**src/rtl/cpu_ctrl_pkg.sv**
```systemverilog
// Shared opcodes, ALU-op encodings and control-word layouts for the control pipeline.
package cpu_ctrl_pkg;

    // Opcode map
    localparam logic [6:0] OpcOpImm  = 7'b0010011;
    localparam logic [6:0] OpcOp     = 7'b0110011;
    localparam logic [6:0] OpcLoad   = 7'b0000011;
    localparam logic [6:0] OpcStore  = 7'b0100011;
    localparam logic [6:0] OpcBranch = 7'b1100011;
    localparam logic [6:0] OpcJal    = 7'b1101111;
    localparam logic [6:0] OpcJalr   = 7'b1100111;
    localparam logic [6:0] OpcLui    = 7'b0110111;
    localparam logic [6:0] OpcAuipc  = 7'b0010111;

    // ALU operation classes
    localparam logic [1:0] AluAdd    = 2'b00;
    localparam logic [1:0] AluBranch = 2'b01;
    localparam logic [1:0] AluFunct  = 2'b10;
    localparam logic [1:0] AluPassB  = 2'b11;

    // Control word, MSB first: {alusrc,memtoreg,regwrite,memread,memwrite,branch,jump,aluop}
    typedef struct packed {
        logic       alusrc;
        logic       memtoreg;
        logic       regwrite;
        logic       memread;
        logic       memwrite;
        logic       branch;
        logic       jump;
        logic [1:0] aluop;
    } ctrl_t;

    // EX/MEM register contents
    typedef struct packed {
        logic       memtoreg;
        logic       regwrite;
        logic       memread;
        logic       memwrite;
        logic [4:0] rd;
    } mem_stage_t;

    // MEM/WB register contents
    typedef struct packed {
        logic       memtoreg;
        logic       regwrite;
        logic [4:0] rd;
    } wb_stage_t;

endpackage

```
**src/rtl/ctrl_decode.sv**
```systemverilog
// Combinational opcode decoder: control word, legality and source-register usage.
module ctrl_decode
    import cpu_ctrl_pkg::*;
#(
    parameter bit SUPPORT_JUMP = 1'b0
) (
    input  logic       valid_i,
    input  logic [6:0] opcode_i,
    output ctrl_t      ctrl_o,
    output logic       known_o,
    output logic       rs1_used_o,
    output logic       rs2_used_o
);

    // Opcode table; unknown or invalid instructions yield the all-zero word
    always_comb begin
        ctrl_o  = '0;
        known_o = 1'b1;
        case (opcode_i)
            OpcOpImm: begin
                ctrl_o.alusrc   = 1'b1;
                ctrl_o.regwrite = 1'b1;
                ctrl_o.aluop    = AluFunct;
            end
            OpcOp: begin
                ctrl_o.regwrite = 1'b1;
                ctrl_o.aluop    = AluFunct;
            end
            OpcLoad: begin
                ctrl_o.alusrc   = 1'b1;
                ctrl_o.memtoreg = 1'b1;
                ctrl_o.regwrite = 1'b1;
                ctrl_o.memread  = 1'b1;
                ctrl_o.aluop    = AluAdd;
            end
            OpcStore: begin
                ctrl_o.alusrc   = 1'b1;
                ctrl_o.memwrite = 1'b1;
                ctrl_o.aluop    = AluAdd;
            end
            OpcBranch: begin
                ctrl_o.branch = 1'b1;
                ctrl_o.aluop  = AluBranch;
            end
            OpcJal, OpcJalr: begin
                if (SUPPORT_JUMP) begin
                    ctrl_o.alusrc   = (opcode_i == OpcJalr);
                    ctrl_o.regwrite = 1'b1;
                    ctrl_o.jump     = 1'b1;
                    ctrl_o.aluop    = AluAdd;
                end else begin
                    known_o = 1'b0;
                end
            end
            OpcLui, OpcAuipc: begin
                if (SUPPORT_JUMP) begin
                    ctrl_o.alusrc   = 1'b1;
                    ctrl_o.regwrite = 1'b1;
                    ctrl_o.aluop    = (opcode_i == OpcLui) ? AluPassB : AluAdd;
                end else begin
                    known_o = 1'b0;
                end
            end
            default: known_o = 1'b0;
        endcase
        if (!valid_i) begin
            ctrl_o = '0;
        end
    end

    // Source usage is a property of the opcode format, independent of SUPPORT_JUMP
    always_comb begin
        rs1_used_o = !(opcode_i inside {OpcLui, OpcAuipc, OpcJal});
        rs2_used_o = opcode_i inside {OpcOp, OpcStore, OpcBranch};
    end

endmodule

```
**src/rtl/control_pipeline.sv**
```systemverilog
// Three-stage control pipeline (ID/EX, EX/MEM, MEM/WB) with load-use stall,
// flush handling and saturating stall/flush event counters.
module control_pipeline
    import cpu_ctrl_pkg::*;
#(
    parameter bit          SUPPORT_JUMP = 1'b0,
    parameter int unsigned CNT_W        = 16
) (
    input  logic             clk,
    input  logic             rstn,
    input  logic             id_valid,
    input  logic [6:0]       id_opcode,
    input  logic [4:0]       id_rs1,
    input  logic [4:0]       id_rs2,
    input  logic [4:0]       id_rd,
    input  logic             flush,
    output logic             stall,
    output logic             illegal,
    output logic             ex_alusrc,
    output logic [1:0]       ex_aluop,
    output logic             ex_branch,
    output logic             ex_jump,
    output logic             mem_memread,
    output logic             mem_memwrite,
    output logic             wb_memtoreg,
    output logic             wb_regwrite,
    output logic [4:0]       wb_rd,
    output logic [CNT_W-1:0] stall_cnt,
    output logic [CNT_W-1:0] flush_cnt
);

    ctrl_t            id_ctrl;
    logic             id_known;
    logic             id_rs1_used;
    logic             id_rs2_used;
    logic             load_use;

    ctrl_t            idex_ctrl_q, idex_ctrl_d;
    logic [4:0]       idex_rd_q, idex_rd_d;
    mem_stage_t       exmem_q, exmem_d;
    wb_stage_t        memwb_q, memwb_d;
    logic [CNT_W-1:0] stall_cnt_q, stall_cnt_d;
    logic [CNT_W-1:0] flush_cnt_q, flush_cnt_d;

    ctrl_decode #(
        .SUPPORT_JUMP(SUPPORT_JUMP)
    ) u_decode (
        .valid_i   (id_valid),
        .opcode_i  (id_opcode),
        .ctrl_o    (id_ctrl),
        .known_o   (id_known),
        .rs1_used_o(id_rs1_used),
        .rs2_used_o(id_rs2_used)
    );

    // Hazard detection; reset and flush both mask stall and illegal
    always_comb begin
        load_use = idex_ctrl_q.memread && (idex_rd_q != 5'd0) &&
                   ((id_rs1_used && (id_rs1 == idex_rd_q)) ||
                    (id_rs2_used && (id_rs2 == idex_rd_q)));
        stall    = rstn && !flush && id_valid && load_use;
        illegal  = rstn && !flush && id_valid && !id_known;
    end

    // Next-state: bubble injection into ID/EX, stage advance, saturating counters
    always_comb begin
        idex_ctrl_d = id_ctrl;
        idex_rd_d   = id_valid ? id_rd : 5'd0;
        if (stall || flush) begin
            idex_ctrl_d = '0;
            idex_rd_d   = 5'd0;
        end

        exmem_d = '{memtoreg: idex_ctrl_q.memtoreg,
                    regwrite: idex_ctrl_q.regwrite,
                    memread:  idex_ctrl_q.memread,
                    memwrite: idex_ctrl_q.memwrite,
                    rd:       idex_rd_q};
        memwb_d = '{memtoreg: exmem_q.memtoreg,
                    regwrite: exmem_q.regwrite,
                    rd:       exmem_q.rd};

        stall_cnt_d = stall_cnt_q;
        if (stall && (stall_cnt_q != '1)) begin
            stall_cnt_d = stall_cnt_q + CNT_W'(1);
        end
        flush_cnt_d = flush_cnt_q;
        if (flush && (flush_cnt_q != '1)) begin
            flush_cnt_d = flush_cnt_q + CNT_W'(1);
        end
    end

    // State registers with synchronous active-low reset
    always_ff @(posedge clk) begin
        if (!rstn) begin
            idex_ctrl_q <= '0;
            idex_rd_q   <= '0;
            exmem_q     <= '0;
            memwb_q     <= '0;
            stall_cnt_q <= '0;
            flush_cnt_q <= '0;
        end else begin
            idex_ctrl_q <= idex_ctrl_d;
            idex_rd_q   <= idex_rd_d;
            exmem_q     <= exmem_d;
            memwb_q     <= memwb_d;
            stall_cnt_q <= stall_cnt_d;
            flush_cnt_q <= flush_cnt_d;
        end
    end

    // Registered outputs
    always_comb begin
        ex_alusrc    = idex_ctrl_q.alusrc;
        ex_aluop     = idex_ctrl_q.aluop;
        ex_branch    = idex_ctrl_q.branch;
        ex_jump      = idex_ctrl_q.jump;
        mem_memread  = exmem_q.memread;
        mem_memwrite = exmem_q.memwrite;
        wb_memtoreg  = memwb_q.memtoreg;
        wb_regwrite  = memwb_q.regwrite;
        wb_rd        = memwb_q.rd;
        stall_cnt    = stall_cnt_q;
        flush_cnt    = flush_cnt_q;
    end

endmodule

```
**config.mk**
```make
export PLATFORM = asap7
export DESIGN_NAME = control_pipeline
export DESIGN_NICKNAME = d
export VERILOG_FILES = /design/src/rtl/cpu_ctrl_pkg.sv /design/src/rtl/ctrl_decode.sv /design/src/rtl/control_pipeline.sv
export SDC_FILE = /design/constraint.sdc
export NUM_CORES = 1
export LEC_CHECK = 0
export BUFFER_PORTS_ARGS = -buffer_cell BUFx2_ASAP7_75t_R
export CAP_MARGIN = 40
export CORE_UTILIZATION = 59
export CORNER = TC
export DETAILED_ROUTE_END_ITERATION = 10
export MAX_ROUTING_LAYER = M5
export PLACE_DENSITY = 0.87
export SLEW_MARGIN = 20
export SYNTH_ARGS = -nofsm -noshare
export SYNTH_HDL_FRONTEND = slang
export SYNTH_SLANG_ARGS = --single-unit
export TNS_END_PERCENT = 100
```
**constraint.sdc**
```tcl
# times in ps, capacitances in fF
create_clock -name clk -period 650 [get_ports clk]
set_clock_uncertainty 20 [all_clocks]
set_input_delay 65 -clock clk [delete_from_list [all_inputs] [get_ports clk]]
set_output_delay 65 -clock clk [all_outputs]
set_load 1 [all_outputs]
```
### Word level (Yosys, flattened, before mapping)

Cells that the tools add are included.

* input bits: 26
* bits in registers: 60
* logic and storage cells: 64

* add/subtract/negate cells: 2
* equal/unequal tests: 12
* multiplexer cells: 7
* reduce and logical (&&, ||, !) cells: 24
* bitwise gates (word level): 2

Operators with widths (count)
* 16-bit by 1-bit adder with 16-bit output (second input constant): 2
* 16-bit != test (second input constant): 2
* 7-bit by 6-bit equality test with 1-bit output (second input constant): 3
* 7-bit by 5-bit equality test with 1-bit output (second input constant): 2
* 7-bit equality test (second input constant): 2
* 5-bit equality test: 2
* 1-bit logical AND: 10
* 3-bit OR reduction: 3
* 7-bit by 2-bit equality test with 1-bit output (second input constant): 1
* 1-bit 2-to-1 mux: 6
* 3-bit nonzero test: 2
* 5-bit nonzero test: 1
* 5-bit OR reduction: 1
* 2-bit one-hot mux with 2 select lines: 1
* 2-bit OR reduction: 2
* 1-bit zero test: 3
* 1-bit logical OR: 2
* 1-bit inverter: 2

### Logic depth before layout (Yosys ltp)

* depth in word-level cells: 9
* depth in mapped cells: 7
* depth with buffers taken out: 6

### Cells and area by module

From an unflattened synthesis, not the netlist that was laid out.

* cells, all modules: 310
* area total of the unflattened synthesis: 40.795 sq um

Modules (own cells, without submodules)
* control_pipeline: area each 38.593 sq um, cells an instance 286, instances 1
* ctrl_decode: area each 2.202 sq um, cells an instance 24, instances 1

### Worst setup path before layout

Ideal clock, no wire load.

* path kind: register -> output
* start point: register idex_rd_q[0]
* end point: output port stall
* data arrival time: 281.0 ps
* setup slack: 284.0 ps
* stages on the path, launching flop included: 8
* path buffers: 1
* cells stage by stage: DFFHQNx1 > XOR2x2 > AND5x1 > AND4x1 > AOI21x1 > OR2x2 > BUFx2 > NOR2x1

* word-level cells in the longest chain between the ends: 5

Ends and longest elaborated chain
* start, declared: line control_pipeline.sv:39 `logic [4:0] idex_rd_q, idex_rd_d;`
* start signal, assigned: line control_pipeline.sv:104 `idex_rd_q <= idex_rd_d;`
* 5-bit equality test, on equally long branches: line control_pipeline.sv:59, control_pipeline.sv:60
* 1-bit logical AND, on equally long branches: line control_pipeline.sv:59, control_pipeline.sv:60
* 1-bit logical OR: line control_pipeline.sv:59 `((id_rs1_used && (id_rs1 == idex_rd_q)) ||`
* 1-bit logical AND *: line control_pipeline.sv:58 `load_use = idex_ctrl_q.memread && (idex_rd_q != 5'd0) &&`
* 1-bit logical AND *: line control_pipeline.sv:61 `stall = rstn && !flush && id_valid && load_use;`
* end, declared: line control_pipeline.sv:17 `output logic stall,`

Every way passes the cells marked *; elsewhere a longest branch is shown, timed or not.

### Worst setup path in the final report

Same ends and word-level chain as after synthesis.

==> summary.txt <==
Pwr
  – Power share of the sequential group: 53.0%
  – Gate power share: 6.4%
  – Lkg Pwr: 43.7 nW
  – PwrDens: 4230 mW/mm^2
  – Peak supply drop: 1420 uV
  – Switching portion of total power: 23.0%
  – Power share of the clock group: 40.6%
  – Pwr Total: 0.205 mW
  – Internal power: 0.158 mW
  – Sw Pwr: 0.0472 mW

Layout
  – Nets: 416
  – Storage cell area: 17.2 um^2
  – Share of cells above drive strength 1: 35.7%
  – # diodes: 0
  – Cell Count, Final, Fillers Out: 455
  – Most frequent cells in the layout: BUFx2 (87), DFFHQNx1 (59), INVx1 (55)
  – # fillers: 341
  – Commonest non-fill, non-tap cell in the layout: BUFx2
  – Area of the multi-input gates: 19.6 um^2
  – Post-route design area: 48.5 um^2
  – Area delta synth->final: 20.2%
  – Final Core Density: 72.9%

Yosys
  – Cells after synthesis: 313
  – Synth area leaders: DFFHQNx1 (43%), INVx1 (6.0%), AND3x1 (5.9%)
  – XOR/XNOR share of the synthesized area: 5.64%
  – Cell taking the most area after synthesis: DFFHQNx1
  – Number of synthesis warnings: 1
  – Simple-gate portion of the synthesized area: 30.0%
  – Mapped Nets: 339
  – Post-synthesis adder-cell area fraction: 0%
  – Register area share after synthesis: 42.6%
  – Post-synthesis sequential element count: 59
  – Synth top area share: 42.6%
  – Top FF cell, synth: DFFHQNx1
  – Post-synth cell types: 35
  – Largest family of logic cells by synthesized area: simple AND/OR/NAND/NOR gates
  – Complex-gate fraction of the synthesized area: 13.0%
  – Cell area after synthesis: 40.3 um^2
  – Syn Area/Cell: 0.129 um^2
  – Asr flop ratio synth: 0%

Setup path
  – Worst Reg-to-Reg Cells: 6
  – Worst Setup SP: idex_rd_q[0]
  – Cell family contributing the most delay on the critical path: simple AND/OR/NAND/NOR gates
  – CP Launch Type: flop
  – Setup crit end kind: primary output
  – Crit path cell chain: XOR2x2 -> AND5x1 -> AND4x1 -> AOI21x1 -> OR2x2 -> NOR2x1 -> BUFx2
  – CP arrival: 371 ps
  – Worst Path Max Fanout: 13
  – CP required: 565 ps
  – RR Startpoint: idex_rd_q[0]
  – Reg2reg end: stall_cnt[10]
  – Reg2reg setup slack: 247 ps
  – Critical path type: reg -> out
  – CP max stage delay: 77 ps
  – CP bufs+invs: 1
  – Worst path slowest cell: DFFHQNx1

Run
  – Max_cap viols: 0

Timing
  – Fmax: 2190 MHz
  – Final worst-path cycle share: 70.2%
  – Max-slew headroom: 48.9%
  – Fin Setup TNS: 0 ps
  – Final setup vio count: 0
  – Final hold vios: 0
  – Slew Limit Fails: 0
  – Slew @ Worst Pin: 164 ps
  – Period minus WS final: 456 ps
  – RSZ-0062 raised after global routing: false
  – Setup ws final: 194 ps
  – Final hold slack: 6.53 ps

Routing
  – DRC viols: 0
  – Initial DRC Count: 68
  – Vias per cell: 6.31
  – DRT antenna net count: 0
  – Detail Route M4 WL: 46 um
  – TritonRoute pass-1 iters: 2
  – Vias: 2870
  – WL final: 717 um
  – Detail Route M3 WL: 362 um
  – Wire length per cell: 1.58 um
  – DRT M2 WL: 276 um

Global route
  – GRT Total Usage: 11.2%
  – Vias in the first global route: 2850
  – GR M2 Demand/Resource: 17.8%
  – GR peak layer: M2
  – Global-route wire length before repair: 1200 um
  – Grt total ovfl: 0
  – M4 GRT Util: 3.03%
  – Pin count of the biggest net entering global routing: 32
  – M3 Use GR: 17.5%

Clocking
  – Clock Tree Buf Depth: 2
  – Clock tree from TritonCTS: done
  – Clock latency on the worst-skew pair: 62 ps
  – Clk slew on worst S/H paths: 31 ps
  – Root Driver: BUFx2
  – Postcts setup bufs: 0
  – H-tree levels: 3
  – CTS hold repair buffers: 5
  – Total CTS buffers: 9
  – PostCTS Resize Cnt: 0
  – Clock Sinks: 59

Die
  – IO Count: 74
  – Rows: 30
  – Initial Util: 60.7%
  – Area of the die: 105 um^2
  – Core area: 66.5 um^2
  – Die Width: 10.3 um
  – Die height: 10.3 um

Min path
  – Worst Hold Class: in -> reg
  – Min-Delay Endpoint: ex_aluop[1]
  – Worst hold start: id_opcode[4]
  – Depth of the worst hold-timing path: 2

Placed design
  – DP HPWL: 525 um
  – Setup WS pre-CTS: 208 ps
  – DP Area: 46.4 um^2
  – Placer Congestion: 0.567
  – # port buffers: 72
  – Cells after DPL: 434

Status
  – Status: finished clean
[layout make-up]
class / count / area share [%]
well taps: 60 / 3.61
repair buffers: 78 / 11.8
inverters: 55 / 4.96
clock inverters: 2 / 0.301
multi-input cells: 186 / 40.5
flip-flops and latches: 59 / 35.5
tie cells: 1 / 0.0902
clock buffers: 14 / 3.31
[state kept, by name, indices dropped and copies added, names as in the netlist]
signal,count
ex_branch,1
flush_cnt,16
idex_rd_q,5
mem_memwrite,1
mem_memread,1
wb_rd,5
stall_cnt,16
exmem_d,3
wb_regwrite,1
ex_alusrc,1
wb_memtoreg,1
ex_aluop,2
exmem_q,6
[how the worst max path moves through the flow]
stage / end / slack, ps / cells past startpoint
after detailed placement: stall_cnt[10] / 208 / 6
final: stall / 194 / 7
after global placement: stall_cnt[10] / 216 / 6
after CTS: stall / 194 / 7
after floorplan: stall / 284 / 7
after global routing: stall / 182 / 7
[power groups by stage]
stage          Sequential (mW)  Clock [mW]  Combinational, mW
2_1_floorplan            0.113           0            0.00919
3_3_place_gp             0.113           0             0.0125
3_5_place_dp             0.113           0             0.0126
4_1_cts                  0.109      0.0833             0.0132
5_1_grt                  0.109      0.0871             0.0138
6_report                 0.109      0.0833             0.0132
[worst register-to-register path: stages, from the launching register on]
cell	delay (ps)
DFFHQNx1	77
XOR2x2	42
AND5x1	37
AND4x1	42
AO32x1	94
AND5x1	62
AO21x2	18
[metal layers]
| metal | part of all wire (%) | up-vias |
|---|---|---|
| M1 | - | 1191 |
| M2 | 38 | 1474 |
| M3 | 50 | 155 |
| M4 | 6.4 | 50 |
| M5 | 4.5 | 0 |
| M6 | 0 | 0 |
| M7 | 0 | - |
[kinds of logic after synthesis]
| logic type | after synthesis |
|---|---|
| buffers and inverters | 67 |
| XOR/XNOR | 14 |
| other | 1 |
| AND/OR/NAND/NOR | 127 |
| AO/OA/AOI/OAI | 45 |
| flip-flops | 59 |
[synth_stat cells, types with 7 or more instances]
cell type  instances
BUFx2              7
OR3x1             16
NOR2x1            27
AND2x2            10
AO21x1            11
OA21x2             7
OAI21x1            8
INVx1             55
AND4x1             7
NAND2x1           10
XOR2x2            10
AND3x1            27
DFFHQNx1          59
(Power assumes the default switching activity.)
